$ cat src/rtl/stack_seq_pkg.sv
// +----------------------------------------------------------------------+
// | stack_seq_pkg : opcodes, stack actions, error codes, sequencer states |
// | Revision 1.0                                                          |
// +----------------------------------------------------------------------+
`default_nettype none

package stack_seq_pkg;

  localparam logic [3:0] OP_NOP  = 4'b0000;
  localparam logic [3:0] OP_PUSH = 4'b0001;
  localparam logic [3:0] OP_POP  = 4'b0010;
  localparam logic [3:0] OP_ALU  = 4'b0011;
  localparam logic [3:0] OP_PEEK = 4'b0100;

  localparam logic [3:0] SA_NONE = 4'b0000;
  localparam logic [3:0] SA_PUSH = 4'b1000;
  localparam logic [3:0] SA_POP  = 4'b0001;

  localparam logic [2:0] ALU_ADD = 3'b000;
  localparam logic [2:0] ALU_SUB = 3'b001;
  localparam logic [2:0] ALU_AND = 3'b010;
  localparam logic [2:0] ALU_OR  = 3'b011;
  localparam logic [2:0] ALU_XOR = 3'b100;

  localparam logic [1:0] ERR_NONE    = 2'b00;
  localparam logic [1:0] ERR_UNDER   = 2'b01;
  localparam logic [1:0] ERR_OVER    = 2'b10;
  localparam logic [1:0] ERR_ILLEGAL = 2'b11;

  typedef enum logic [2:0] {
    ST_IDLE       = 3'd0,
    ST_PUSH_ISSUE = 3'd1,
    ST_POP_ISSUE  = 3'd2,
    ST_ALU_EVAL   = 3'd3,
    ST_ALU_POP1   = 3'd4,
    ST_ALU_POP2   = 3'd5,
    ST_ALU_PUSH   = 3'd6,
    ST_PEEK_OUT   = 3'd7
  } state_e;

endpackage

`default_nettype wire

$ cat src/rtl/stack_depth_counter.sv
// +----------------------------------------------------------------------+
// | stack_depth_counter : saturating entry count with full/empty flags    |
// | Revision 1.0                                                          |
// +----------------------------------------------------------------------+
`default_nettype none

module stack_depth_counter #(
  parameter int DEPTH = 8
) (
  input  logic                       clk,
  input  logic                       rst_n,
  input  logic                       inc_i,
  input  logic                       dec_i,
  output logic [$clog2(DEPTH+1)-1:0] depth_o,
  output logic                       full_o,
  output logic                       empty_o,
  output logic                       has_two_o
);

  localparam int DW = $clog2(DEPTH + 1);
  localparam logic [DW-1:0] c_full = DW'(DEPTH);
  localparam logic [DW-1:0] c_one  = DW'(1);

  logic [DW-1:0] depth_q, depth_d;

  always_comb begin
    depth_d = depth_q;
    if (inc_i && !dec_i && (depth_q != c_full)) begin
      depth_d = depth_q + c_one;
    end else if (dec_i && !inc_i && (depth_q != '0)) begin
      depth_d = depth_q - c_one;
    end
  end

  always_ff @(posedge clk or negedge rst_n) begin
    if (!rst_n) begin
      depth_q <= '0;
    end else begin
      depth_q <= depth_d;
    end
  end

  assign depth_o   = depth_q;
  assign full_o    = (depth_q == c_full);
  assign empty_o   = (depth_q == '0);
  assign has_two_o = (depth_q > c_one);

endmodule

`default_nettype wire

$ cat src/rtl/stack_cmd_sequencer.sv
// +----------------------------------------------------------------------+
// | stack_cmd_sequencer : turns stack instructions into stack/ALU strobes |
// | Revision 1.0                                                          |
// +----------------------------------------------------------------------+
`default_nettype none

module stack_cmd_sequencer
  import stack_seq_pkg::*;
#(
  parameter int DEPTH = 8,
  parameter int WIDTH = 16
) (
  input  logic                       clk,
  input  logic                       rst,
  input  logic                       instr_valid,
  output logic                       instr_ready,
  input  logic [3:0]                 instr_op,
  input  logic [WIDTH-1:0]           instr_imm,
  output logic [WIDTH-1:0]           in_val,
  output logic [3:0]                 stackAction,
  output logic [2:0]                 aluCode,
  input  logic [WIDTH-1:0]           top,
  input  logic [WIDTH-1:0]           next,
  input  logic [WIDTH-1:0]           aluResult,
  output logic                       res_valid,
  input  logic                       res_ready,
  output logic [WIDTH-1:0]           res_data,
  output logic [$clog2(DEPTH+1)-1:0] depth,
  output logic                       err,
  output logic [1:0]                 err_code,
  input  logic                       err_clr
);

  state_e           state_q, state_d;
  logic [WIDTH-1:0] in_val_q, alu_res_q, res_data_q;
  logic [2:0]       alu_code_q;
  logic             res_valid_q, err_q;
  logic [1:0]       err_code_q;

  logic             w_accept, w_err_new;
  logic [1:0]       w_err_code;
  logic             w_full, w_empty, w_has_two;
  logic             unused_next;

  assign unused_next = ^next;
  assign w_accept    = instr_valid && instr_ready;

  stack_depth_counter #(
    .DEPTH(DEPTH)
  ) u_depth (
    .clk      (clk),
    .rst_n    (rst),
    .inc_i    (stackAction == SA_PUSH),
    .dec_i    (stackAction == SA_POP),
    .depth_o  (depth),
    .full_o   (w_full),
    .empty_o  (w_empty),
    .has_two_o(w_has_two)
  );

  always_ff @(posedge clk or negedge rst) begin
    if (!rst) begin
      state_q <= ST_IDLE;
    end else begin
      state_q <= state_d;
    end
  end

  // Erroring instructions are consumed in IDLE and never leave it.
  always_comb begin
    state_d    = state_q;
    w_err_new  = 1'b0;
    w_err_code = ERR_NONE;
    case (state_q)
      ST_IDLE: begin
        if (w_accept) begin
          case (instr_op)
            OP_NOP: ;
            OP_PUSH: begin
              if (w_full) begin
                w_err_new  = 1'b1;
                w_err_code = ERR_OVER;
              end else begin
                state_d = ST_PUSH_ISSUE;
              end
            end
            OP_POP: begin
              if (w_empty) begin
                w_err_new  = 1'b1;
                w_err_code = ERR_UNDER;
              end else begin
                state_d = ST_POP_ISSUE;
              end
            end
            OP_ALU: begin
              if (!w_has_two) begin
                w_err_new  = 1'b1;
                w_err_code = ERR_UNDER;
              end else begin
                state_d = ST_ALU_EVAL;
              end
            end
            OP_PEEK: begin
              if (w_empty) begin
                w_err_new  = 1'b1;
                w_err_code = ERR_UNDER;
              end else begin
                state_d = ST_PEEK_OUT;
              end
            end
            default: begin
              w_err_new  = 1'b1;
              w_err_code = ERR_ILLEGAL;
            end
          endcase
        end
      end
      ST_PUSH_ISSUE: state_d = ST_IDLE;
      ST_POP_ISSUE:  state_d = ST_IDLE;
      ST_ALU_EVAL:   state_d = ST_ALU_POP1;
      ST_ALU_POP1:   state_d = ST_ALU_POP2;
      ST_ALU_POP2:   state_d = ST_ALU_PUSH;
      ST_ALU_PUSH:   state_d = ST_IDLE;
      ST_PEEK_OUT:   if (res_ready) state_d = ST_IDLE;
      default:       state_d = ST_IDLE;
    endcase
  end

  always_comb begin
    instr_ready = rst && (state_q == ST_IDLE);
    case (state_q)
      ST_PUSH_ISSUE, ST_ALU_PUSH:             stackAction = SA_PUSH;
      ST_POP_ISSUE, ST_ALU_POP1, ST_ALU_POP2: stackAction = SA_POP;
      default:                                stackAction = SA_NONE;
    endcase
  end

  always_ff @(posedge clk or negedge rst) begin
    if (!rst) begin
      in_val_q    <= '0;
      alu_res_q   <= '0;
      res_data_q  <= '0;
      alu_code_q  <= '0;
      res_valid_q <= 1'b0;
      err_q       <= 1'b0;
      err_code_q  <= ERR_NONE;
    end else begin
      if ((state_q == ST_IDLE) && (state_d == ST_PUSH_ISSUE)) in_val_q <= instr_imm;
      if ((state_q == ST_IDLE) && (state_d == ST_ALU_EVAL))   alu_code_q <= instr_imm[2:0];
      if ((state_q == ST_IDLE) && (state_d == ST_PEEK_OUT)) begin
        res_data_q  <= top;
        res_valid_q <= 1'b1;
      end
      // The result is captured before the pops disturb top/next.
      if (state_q == ST_ALU_EVAL) alu_res_q <= aluResult;
      if (state_q == ST_ALU_POP2) in_val_q <= alu_res_q;
      if ((state_q == ST_PEEK_OUT) && res_ready) res_valid_q <= 1'b0;

      if (w_err_new) begin
        err_q <= 1'b1;
        if (!err_q || err_clr) err_code_q <= w_err_code;
      end else if (err_clr) begin
        err_q      <= 1'b0;
        err_code_q <= ERR_NONE;
      end
    end
  end

  assign in_val    = in_val_q;
  assign aluCode   = alu_code_q;
  assign res_valid = res_valid_q;
  assign res_data  = res_data_q;
  assign err       = err_q;
  assign err_code  = err_code_q;

endmodule

`default_nettype wire

$ cat config.mk
export PLATFORM = ihp-sg13g2
export DESIGN_NAME = stack_cmd_sequencer
export DESIGN_NICKNAME = d
export VERILOG_FILES = /design/src/rtl/stack_seq_pkg.sv /design/src/rtl/stack_depth_counter.sv /design/src/rtl/stack_cmd_sequencer.sv
export SDC_FILE = /design/constraint.sdc
export NUM_CORES = 1
export LEC_CHECK = 0
export BUFFER_PORTS_ARGS = -buffer_cell sg13g2_buf_4
export CORE_UTILIZATION = 25
export CTS_CLUSTER_SIZE = 4
export DETAILED_ROUTE_END_ITERATION = 12
export PLACE_DENSITY = 0.56
export SLEW_MARGIN = 15
export SYNTH_ARGS = -nofsm -noshare
export SYNTH_HDL_FRONTEND = slang
export SYNTH_HIERARCHICAL = 1
export SYNTH_SLANG_ARGS = --single-unit
$ cat constraint.sdc
create_clock -name clk -period 2.9 [get_ports clk]
set_clock_uncertainty 0.05 [all_clocks]
set_input_delay 0.435 -clock clk [delete_from_list [all_inputs] [get_ports clk]]
set_output_delay 0.435 -clock clk [all_outputs]
set_load 0.03 [all_outputs]
==> results of run 1 <==
[cells by family after synthesis]
kind of cell / synth area share [%]
xor gates and xnor gates: 0.5300
buffers and inverters: 4.273
DFF: 55.45
other: 0.1325
and+or+nand+nor: 11.23
muxes: 22.19
AOI/OAI and AO/OA: 6.193
[worst max path at each step]
| stage | to | slack [ns] | cells past startpoint |
|---|---|---|---|
| 3_5_place_dp | in_val[15] | 0.79 | 9 |
| 3_3_place_gp | in_val[14] | 0.80 | 9 |
| 2_1_floorplan | in_val[10] | 1.19 | 11 |
| 6_report | in_val[15] | 0.83 | 9 |
| 4_1_cts | in_val[14] | 0.78 | 9 |
| 5_1_grt | in_val[12] | 0.62 | 9 |
[per-layer routing]
metal   share of wire, %  track usage, %  vias up
Metal5                 0               0        -
Metal4              0.99               0        0
Metal3                46           7.772       22
Metal2                53           11.68     1008
Metal1                 -               -     1203
[Yosys cell counts]
master and count:
inv_1 5, a21o_1 2, nand2_1 8, buf_1 7, nand3_1 3, nor2b_2 3, xor2_1 1, nand2b_1 10
a22oi_1 1, inv_4 1, buf_8 2, nor3_1 7, o21ai_1 16, mux2_1 67, and4_1 1, nor2_2 2
a221oi_1 3, nand4_1 4, buf_4 3, tielo 1, buf_2 1, or2_1 4, buf_16 1, xnor2_1 1
nor2b_1 8, nor2_1 8, and2_1 2, nor4_2 1, a21oi_1 11, nand3b_1 2, a21oi_2 1, and3_1 2
dfrbpq_1 62
[flip-flops by register name, indices dropped and copies added (netlist names)]
signal and flops:
alu_res_q 16, in_val 16, res_data 16, u_depth/depth_o 4, aluCode 3, state_q 3
err_code 2, err 1, res_valid 1
[power by group]
group,total [mW],switching (mW),internal (mW)
combinational,1.19,0.573,0.613
clock,1.14,0.315,0.825
sequential,1.82,0.142,1.68
[worst max-delay path: stages, from the launching register on]
cell and delay (ns):
dfrbpq_1 0.24, nor2_1 0.15, nand2_1 0.14, nor2_1 0.18, nor3_1 0.11, a21oi_2 0.09
nand3_1 0.15, a221oi_1 0.33, buf_1 0.30, mux2_1 0.21
[cell usage in the layout, fill, tap and decap left out]
| cell | count |
|---|---|
| inv_4 | 1 |
| and3_1 | 2 |
| a21oi_2 | 1 |
| xnor2_1 | 1 |
| nor3_1 | 7 |
| buf_16 | 16 |
| tielo | 2 |
| buf_1 | 25 |
| nand3_1 | 3 |
| xor2_1 | 1 |
| nand2b_1 | 10 |
| o21ai_1 | 16 |
| and2_1 | 2 |
| nand2_1 | 8 |
| inv_1 | 7 |
| nand4_1 | 4 |
| mux2_1 | 67 |
| nor2b_2 | 3 |
| a221oi_1 | 3 |
| nand3b_1 | 2 |
| dfrbpq_1 | 62 |
| buf_8 | 1 |
| nor2b_1 | 8 |
| nor4_2 | 1 |
| a21o_1 | 2 |
| a21oi_1 | 11 |
| and4_1 | 1 |
| or2_1 | 4 |
| nor2_1 | 8 |
| buf_4 | 102 |
| nor2_2 | 2 |
| a22oi_1 | 1 |
[area by class of cell]
| type | count | share of cell area [%] |
|---|---|---|
| clock buffers | 17 | 9.718 |
| clock inverters | 2 | 0.1412 |
| inverters | 6 | 0.4941 |
| multi-input cells | 168 | 28.52 |
| flip-flops and latches | 62 | 39.39 |
| tie cells | 2 | 0.1882 |
| repair buffers | 127 | 21.55 |
[per-stage QoR]
step	setup slack [ns]	util (%)	cells	power, mW	hold slack, ns
after detailed placement	0.7902	32.84	365	3.037	0.2588
after floorplan	1.193	-	252	2.575	0.2492
final	0.8299	36.43	384	4.149	0.2608
after global routing	0.6224	36.43	384	4.330	0.2408
after global placement	0.8002	32.84	365	3.028	0.2540
after CTS	0.7823	36.43	384	4.202	0.2493
==> metrics.md, run 1 <==
| Metric | Value |
|---|---|
| Post-DRT Antenna Nets | `0` |
| Clock root buffer master | `buf_8` |
| Die area | `0.03350 mm^2` |
| Hold Violations, Final | `0` |
| Cell Pwr Density | `538.0 mW/mm^2` |
| R2R depth | `9` |
| Well Taps | `0` |
| Run status | `complete, but fails checks` |
| Max-fanout violation count | `1` |
| Avg Cell Area, Syn | `21.82 um^2` |
| Max-cap viol count | `0` |
| Hold_buf cts | `0` |
| DR WL Metal3 | `5.263 mm` |
| Storage element area | `0.003037 mm^2` |
| Drt pass-1 iters | `4` |
| Hold path depth | `2` |
| CTS H-tree depth | `4` |
| Critical R2R Capture | `in_val[15]` |
| Setup_tns | `0 ns` |
| Crit Path Category | `flop to flop` |
| Post-CTS setup buffers | `0` |
| Final instance area | `0.007711 mm^2` |
| Fill cells | `1325` |
| Achievable Freq | `483.1 MHz` |
| Min Tclk post-route | `2.070 ns` |
| Clock slew at reported path FFs | `0.03 ns` |
| Synth top area share | `55.45%` |
| Layout Nets | `457` |
| Flops & latches, synth | `62` |
| Clock buffer count from CTS | `17` |
| Final setup violation count | `0` |
| RSZ-0062 raised after global routing | `no` |
| Core Area | `0.02117 mm^2` |
| YS warnings | `4` |
| Final GP Congestion | `0.4883` |
| Worst VDD drop | `2.777 mV` |
| Skew-Pair Late Insertion Delay | `0.29 ns` |
| Vias in the first global route | `2495` |
| Vias/cell | `5.815` |
| Placement Cell Area | `0.006951 mm^2` |
| Hold Startpoint | `err_code[0]` |
| Metal2 wire length | `6.125 mm` |
| Post-DP HPWL | `9.208 mm` |
| DIE WIDTH | `183.0 um` |
| Worst Setup End Kind | `flop` |
| CTS Sinks | `62` |
| FP Rows | `38` |
| GR Overflow Total | `0` |
| Hold Path Class | `flop to flop` |
| Cell count after synthesis | `251` |
| Hold EP | `err_code[0]` |
| Via count | `2233` |
| Mapped Area | `0.005478 mm^2` |
| Count of cell types in the netlist | `33` |
| CTS max path bufs | `2` |
| Synth top area cells | `dfrbpq_1, mux2_1, o21ai_1, a21oi_1, nand2b_1` |
| Chip Height | `183.0 um` |
| Tcrit/Tclk final | `71.38%` |
| Fin. max-slew vios | `0` |
| Drt drc | `0` |
| First DRT Iteration DRCs | `73` |
| Initial antenna violation count | `0` |
| Failing checks | `fanout limit` |
| Metal4 WL post-DR | `114 um` |
| Slew @ Worst Pin | `0.3231 ns` |
| First-pass GRT wire length | `17.64 mm` |
| TritonCTS clock tree | `built` |
| Area of the multi-input gates | `0.002199 mm^2` |
| Required @ worst endpoint | `3.02 ns` |
| CTS-repair resized insts | `0` |
| Launching point of the worst reg2reg path | `u_depth/depth_o[2]` |
| Port Buffers | `102` |
| Initial cell density of the core | `25.88%` |
| Num ports | `121` |
| Total Wirelength | `11.50 mm` |
| Crit path max fanout | `8` |
| # diodes | `0` |
| WP data arrival | `2.19 ns` |
| Worst reg2reg setup slack | `0.83 ns` |
| Seq/Total Area, Yosys | `55.45%` |
| Post-synth top area cell | `dfrbpq_1` |
| Pleak | `906.4 nW` |
| CP startpoint | `u_depth/depth_o[2]` |
| Largest net degree at the start of global routing | `17` |
| Synth-to-layout area growth | `40.78%` |
| Share of cells above drive strength 1 | `33.07%` |
| Avg WL per Cell | `29.96 um` |
| Slew headroom | `87.11%` |
| Global Route Usage Sum | `4.761%` |
| Crit start category | `flop` |
Note: power is estimated with default switching activity, not from simulation.
==> inputs of run 2 (changes only) <==
--- a/config.mk
+++ b/config.mk
@@ -5,11 +5,12 @@
 export SDC_FILE = /design/constraint.sdc
 export NUM_CORES = 1
 export LEC_CHECK = 0
+export ABC_AREA = 1
 export BUFFER_PORTS_ARGS = -buffer_cell sg13g2_buf_4
 export CORE_UTILIZATION = 25
 export CTS_CLUSTER_SIZE = 4
 export DETAILED_ROUTE_END_ITERATION = 12
-export PLACE_DENSITY = 0.56
+export PLACE_DENSITY = 0.58
 export SLEW_MARGIN = 15
 export SYNTH_ARGS = -nofsm -noshare
 export SYNTH_HDL_FRONTEND = slang
==> constraint.sdc (replaced) <==
create_clock -name clk -period 1.9 [get_ports clk]
set_clock_uncertainty 0.05 [all_clocks]
set_input_delay 0.285 -clock clk [delete_from_list [all_inputs] [get_ports clk]]
set_output_delay 0.285 -clock clk [all_outputs]
set_load 0.03 [all_outputs]
==> run 2 against run 1 <==
Compared with the run above:
- flip-flop and latch count stayed put
- first-iteration DRC count up 66%
- via count increased by 8.5%
- hold slack worse by 0.16 ns
- non-clock buffer count decreased by 1
- critical endpoint is now in_val[12]
- cell area up 1.5%
- the flow still finishes with violations (fanout limit)
- worst setup slack got worse by 0.61 ns
- maximum frequency grew 23%
- sequential power rose by 51%
- total power up 54%
==> metrics.md, run 2 <==
| Metric | Value |
|---|---|
| Run status | `complete, but fails checks` |
| Failing checks | `fanout limit` |
| Most common cell in the synthesized netlist | `dfrbpq_1` |
| FP Rows | `38` |
| Slew @ Worst Pin | `0.2916 ns` |
| Synth-to-layout area growth | `42.05%` |
| Worst Setup End Kind | `flop` |
| Seq/Total Area, Yosys | `55.12%` |
| Chip Height | `183.5 um` |
| Synth top area share | `55.12%` |
| Clock slew at reported path FFs | `0.03 ns` |
| Achievable Freq | `593.9 MHz` |
| Total Wirelength | `12.24 mm` |
| Share of cells above drive strength 1 | `36.51%` |
| Drt pass-1 iters | `4` |
| Core Area | `0.02124 mm^2` |
| Final setup violation count | `0` |
| Vias/cell | `5.492` |
| Synth Flop Type | `dfrbpq_1` |
| TritonCTS clock tree | `built` |
| WP data arrival | `1.80 ns` |
| Avg WL per Cell | `27.75 um` |
| R2R depth | `16` |
| Initial antenna violation count | `0` |
| Most frequent cells in the layout | `buf_4, dfrbpq_1, nand2_1, mux2_1, nand2_2` |
| Synth cell count leaders | `dfrbpq_1, nand2_1, mux2_1, nand2_2, nand3_1` |
| Max-fanout violation count | `1` |
| RSZ-0062 raised after global routing | `no` |
| Storage element area | `0.003037 mm^2` |
| Hold path depth | `2` |
| Hold_ws | `0.09936 ns` |
| Final instance area | `0.007827 mm^2` |
| Hold Violations, Final | `0` |
| Worst reg2reg setup slack | `0.22 ns` |
| Largest net degree at the start of global routing | `17` |
| CTS max path bufs | `2` |
| Global Route Usage Sum | `5.157%` |
| Initial cell density of the core | `25.95%` |
| First-pass GRT wire length | `18.87 mm` |
| Crit path max fanout | `6` |
| First DRT Iteration DRCs | `121` |
| Tcrit/Tclk final | `88.62%` |
| YS warnings | `4` |
| Via count | `2422` |
| Port Buffers | `102` |
| Pleak | `903.3 nW` |
| Count of cell types in the netlist | `24` |
| GR Overflow Total | `0` |
| Drt drc | `0` |
| Synth top area cells | `dfrbpq_1, mux2_1, nand2_1, nand2_2, nand3_1` |
| DIE WIDTH | `183.5 um` |
| Clock root buffer master | `buf_8` |
| Max-cap viol count | `0` |
| Fill cells | `1342` |
| CTS Sinks | `62` |
| Placement Cell Area | `0.007062 mm^2` |
| Hold Path Class | `primary input to flop` |
| Post-synth top area cell | `dfrbpq_1` |
| Min Tclk post-route | `1.684 ns` |
| Crit Path Category | `flop to flop` |
| Post-DRT Antenna Nets | `0` |
| CTS H-tree depth | `4` |
| Clock buffer count from CTS | `17` |
| # diodes | `0` |
| Flops & latches, synth | `62` |
| Layout Nets | `514` |
| Hold_buf cts | `0` |
| Cell Pwr Density | `817.3 mW/mm^2` |
| Slew headroom | `88.37%` |
| Num ports | `121` |
| Required @ worst endpoint | `2.02 ns` |
| Vias in the first global route | `2690` |
| Worst VDD drop | `10.73 mV` |
| Commonest non-fill, non-tap cell in the layout | `buf_4` |
| Final GP Congestion | `0.5138` |
| Post-DP HPWL | `9.783 mm` |
| Final Core Density | `36.86%` |
| Skew-Pair Late Insertion Delay | `0.29 ns` |
| Cell count after synthesis | `307` |
| Setup_tns | `0 ns` |
| Mapped Area | `0.005510 mm^2` |
| Crit start category | `flop` |
| Fin. max-slew vios | `0` |
| Die area | `0.03366 mm^2` |
| Area of the multi-input gates | `0.002159 mm^2` |
| Avg Cell Area, Syn | `17.95 um^2` |
| Well Taps | `0` |
run 2: changes by cell type in the layout (fill, tap and decap cells not counted), sizes merged, moves of 3 or more:
cell	change
inv	+24
nand4	-4
or2	-4
nor2b	-5
nand3	+23
nand2b	-9
nor3	-3
a21oi	-5
mux2	-27
nand2	+71
nor2	+7
a221oi	-3
run 2: layout make-up:
type / instances / share of cell area [%]
clock buffers: 17 / 9.573
clock inverters: 2 / 0.1391
inverters: 30 / 2.341
multi-input cells: 202 / 27.58
flip-flops and latches: 62 / 38.80
tie cells: 2 / 0.1854
repair buffers: 126 / 21.37
run 2: repair_timing:
item | in CTS | in global routing
resized for setup | 0 | 1
setup buffers | 0 | 0
setup endpoints to repair | 0 | 3
run 2: power breakdown:
part           switching, mW  internal, mW
logic                   1.03         0.866
registers              0.204          2.55
clock network          0.488          1.26
total                   1.72          4.67
run 2: per-stage QoR:
| step | power [mW] | cells | setup WS, ns |
|---|---|---|---|
| floorplan | 3.899 | 308 | 0.4403 |
| global placement | 4.661 | 422 | 0.2114 |
| detailed placement | 4.687 | 422 | 0.1862 |
| CTS | 6.476 | 441 | 0.1948 |
| global route | 6.725 | 441 | 0.02356 |
| finish | 6.397 | 441 | 0.2163 |
run 2: kinds of logic (layout without fill, tap and decap cells):
group / count (synthesis) / count (layout) / synth area share, %
other cells: 1 / 2 / 0.1317
flops: 62 / 62 / 55.12
simple gates: 134 / 134 / 21.14
xor+xnor: 1 / 1 / 0.2634
mux: 40 / 40 / 13.17
buf+inv: 42 / 175 / 5.565
compound gates: 27 / 27 / 4.609
run 2: worst max-delay path, stage by stage (launching register included):
cell and delay, ns:
dfrbpq_1 0.21, inv_2 0.07, nand2_1 0.11, nor2_1 0.12, inv_1 0.07, nor2b_1 0.10
nor2b_1 0.07, nand2_1 0.06, nand2_1 0.04, nand2_1 0.04, nand2_1 0.04, nand2_1 0.10
nand2_2 0.12, nand2_2 0.10, buf_1 0.16, nand2_1 0.06, nand2_1 0.05
run 2: metal layers:
metal	GRT usage, %	wire length [um]	vias up
Metal3	9.082	5961	21
Metal2	11.78	6207	1085
Metal1	-	-	1316
Metal5	0	0	-
Metal4	0	68	0
run 2: final timing paths:
| kind | start | end |
|---|---|---|
| worst max-delay path | u_depth/depth_o[2] | in_val[12] |
| worst min-delay path | err_clr | err |
| worst max register to register | u_depth/depth_o[2] | in_val[12] |
| worst min register to register | res_valid | res_valid |
| max in group asynchronous | rst | alu_res_q[8] |
| min in group asynchronous | rst | alu_res_q[3] |
==> inputs of run 3 (changes only) <==
--- a/config.mk
+++ b/config.mk
@@ -7,6 +7,7 @@
 export LEC_CHECK = 0
 export ABC_AREA = 1
 export BUFFER_PORTS_ARGS = -buffer_cell sg13g2_buf_4
+export CORE_MARGIN = 22
 export CORE_UTILIZATION = 25
 export CTS_CLUSTER_SIZE = 4
 export DETAILED_ROUTE_END_ITERATION = 12
==> run 3 against run 2 <==
Compared with the run above:
- the flow still finishes with violations (fanout limit)
- global-route usage shrank 0.47 points
- non-clock buffer count is the same
- register-to-register slack gained 0.05 ns
- die area grew 10%
- hold slack gained 0.0054 ns
- maximum frequency grew 3.0%
- critical path depth shrank 1
- combinational power is essentially flat
- worst setup slack gained 0.050 ns
- via count grew 0.95%
- critical path type unchanged
==> metrics.md, run 3 (synthesized netlist as in run 2, its figures left out) <==
| Metric | Value |
|---|---|
| Tcrit/Tclk final | `86.00%` |
| Most frequent cells in the layout | `buf_4, dfrbpq_1, nand2_1, mux2_1, nand2_2` |
| Placement Cell Area | `0.007056 mm^2` |
| Hold_buf cts | `0` |
| RSZ-0062 raised after global routing | `no` |
| Final setup violation count | `0` |
| Drt drc | `0` |
| Largest net degree at the start of global routing | `17` |
| Hold Path Class | `primary input to flop` |
| TritonCTS clock tree | `built` |
| Achievable Freq | `612.0 MHz` |
| Num ports | `121` |
| Vias in the first global route | `2713` |
| Initial cell density of the core | `25.20%` |
| Global Route Usage Sum | `4.683%` |
| Final WS setup | `0.2659 ns` |
| Well Taps | `0` |
| Hold path depth | `2` |
| Crit start category | `flop` |
| CTS Sinks | `62` |
| GR Overflow Total | `0` |
| Failing checks | `fanout limit` |
| Final GP Congestion | `0.5373` |
| Pre-CTS WS | `0.2467 ns` |
| Critical R2R Capture | `in_val[5]` |
| Pleak | `940.6 nW` |
| First DRT Iteration DRCs | `119` |
| Crit Path Category | `flop to flop` |
| # diodes | `0` |
| CTS max path bufs | `2` |
| Hold Violations, Final | `0` |
| Initial antenna violation count | `0` |
| First-pass GRT wire length | `18.71 mm` |
| Vias/cell | `5.544` |
| Post-CTS setup buffers | `0` |
| Final instance area | `0.007816 mm^2` |
| Tot Pwr | `6.389 mW` |
| Required @ worst endpoint | `2.03 ns` |
| Cell Pwr Density | `817.4 mW/mm^2` |
| Hold_ws | `0.1048 ns` |
| Crit path max fanout | `8` |
| Launching point of the worst reg2reg path | `u_depth/depth_o[0]` |
| Post-DP HPWL | `10.23 mm` |
| Total Wirelength | `12.47 mm` |
| Core Area | `0.02187 mm^2` |
| Worst reg2reg setup slack | `0.27 ns` |
| R2R depth | `15` |
| Clock buffer count from CTS | `17` |
| Via count | `2445` |
| Max-fanout violation count | `1` |
| Die area | `0.03704 mm^2` |
| Slew headroom | `89.40%` |
| Synth-to-layout area growth | `41.85%` |
| Avg WL per Cell | `28.28 um` |
| Clock root buffer master | `buf_8` |
| Drt pass-1 iters | `4` |
| Commonest non-fill, non-tap cell in the layout | `buf_4` |
| Port Buffers | `102` |
| Worst VDD drop | `7.332 mV` |
| CTS H-tree depth | `4` |
| Run status | `complete, but fails checks` |
| Fill cells | `1393` |
| Fin. max-slew vios | `0` |
| Chip Height | `192.5 um` |
| Setup_tns | `0 ns` |
| Clock slew at reported path FFs | `0.03 ns` |
| FP Rows | `39` |
| Share of cells above drive strength 1 | `36.51%` |
| DIE WIDTH | `192.5 um` |
| CTS-repair resized insts | `0` |
| Hold Startpoint | `err_clr` |
| Post-DRT Antenna Nets | `0` |
| Skew-Pair Late Insertion Delay | `0.30 ns` |
| Min Tclk post-route | `1.634 ns` |
| WP data arrival | `1.76 ns` |
| Layout Nets | `514` |
| Slew @ Worst Pin | `0.2659 ns` |
| Max-cap viol count | `0` |
| Worst Setup End Kind | `flop` |
| Hold EP | `err` |
==> run 3: cell count changes in the layout (fill, tap and decap cells not counted) <==
| cell | delta |
|---|---|
| buf_2 | +2 |
| buf_4 | -2 |
==> run 3: report_power, final <==
part | total, mW | switching (mW) | internal [mW]
clock | 1.74 | 0.483 | 1.26
sequential | 2.75 | 0.207 | 2.55
combinational | 1.89 | 1.03 | 0.857
total | 6.39 | 1.72 | 4.66
==> run 3: cell type report <==
cell class | count | area (um^2) | share of cell area [%]
Sequential cell | 62 | 3037 | 38.86
Clock inverter | 2 | 10.89 | 0.1393
Multi-Input combinational cell | 202 | 2159 | 27.62
Timing Repair Buffer | 126 | 1662 | 21.26
Tie cell | 2 | 14.52 | 0.1857
Inverter | 30 | 183.3 | 2.344
Clock buffer | 17 | 749.3 | 9.587
==> run 3: worst max-delay path: stages, from the launching register on <==
cell and delay [ns]:
dfrbpq_1 0.22, nor2_2 0.11, inv_1 0.07, nor2_1 0.10
inv_1 0.07, nor2b_1 0.09, nor2b_1 0.06, nand2_1 0.05
nand2_1 0.04, nand2_1 0.04, nand2_1 0.03, nand2_1 0.11
nand2_2 0.08, buf_1 0.19, nand3_1 0.16, nand2_2 0.06
==> run 3: metrics by stage <==
stage / cells / util (%)
2_1_floorplan: 308 / -
3_3_place_gp: 422 / 32.27
3_5_place_dp: 422 / 32.27
4_1_cts: 441 / 35.75
5_1_grt: 441 / 35.75
6_report: 441 / 35.75
==> run 3: worst max path at each step <==
stage | slack [ns] | from | to
5_1_grt | 0.01 | u_depth/depth_o[0] | in_val[10]
3_3_place_gp | 0.28 | u_depth/depth_o[0] | in_val[10]
2_1_floorplan | 0.44 | rst | in_val[2]
3_5_place_dp | 0.25 | u_depth/depth_o[0] | in_val[5]
4_1_cts | 0.23 | u_depth/depth_o[0] | in_val[5]
6_report | 0.27 | u_depth/depth_o[0] | in_val[5]
==> run 3: per-layer routing <==
layer	GRT usage, %	vias up	wire (um)
Metal1	-	1320	-
Metal5	0	-	0
Metal3	8.005	11	5958
Metal4	0	0	30
Metal2	11.06	1114	6481
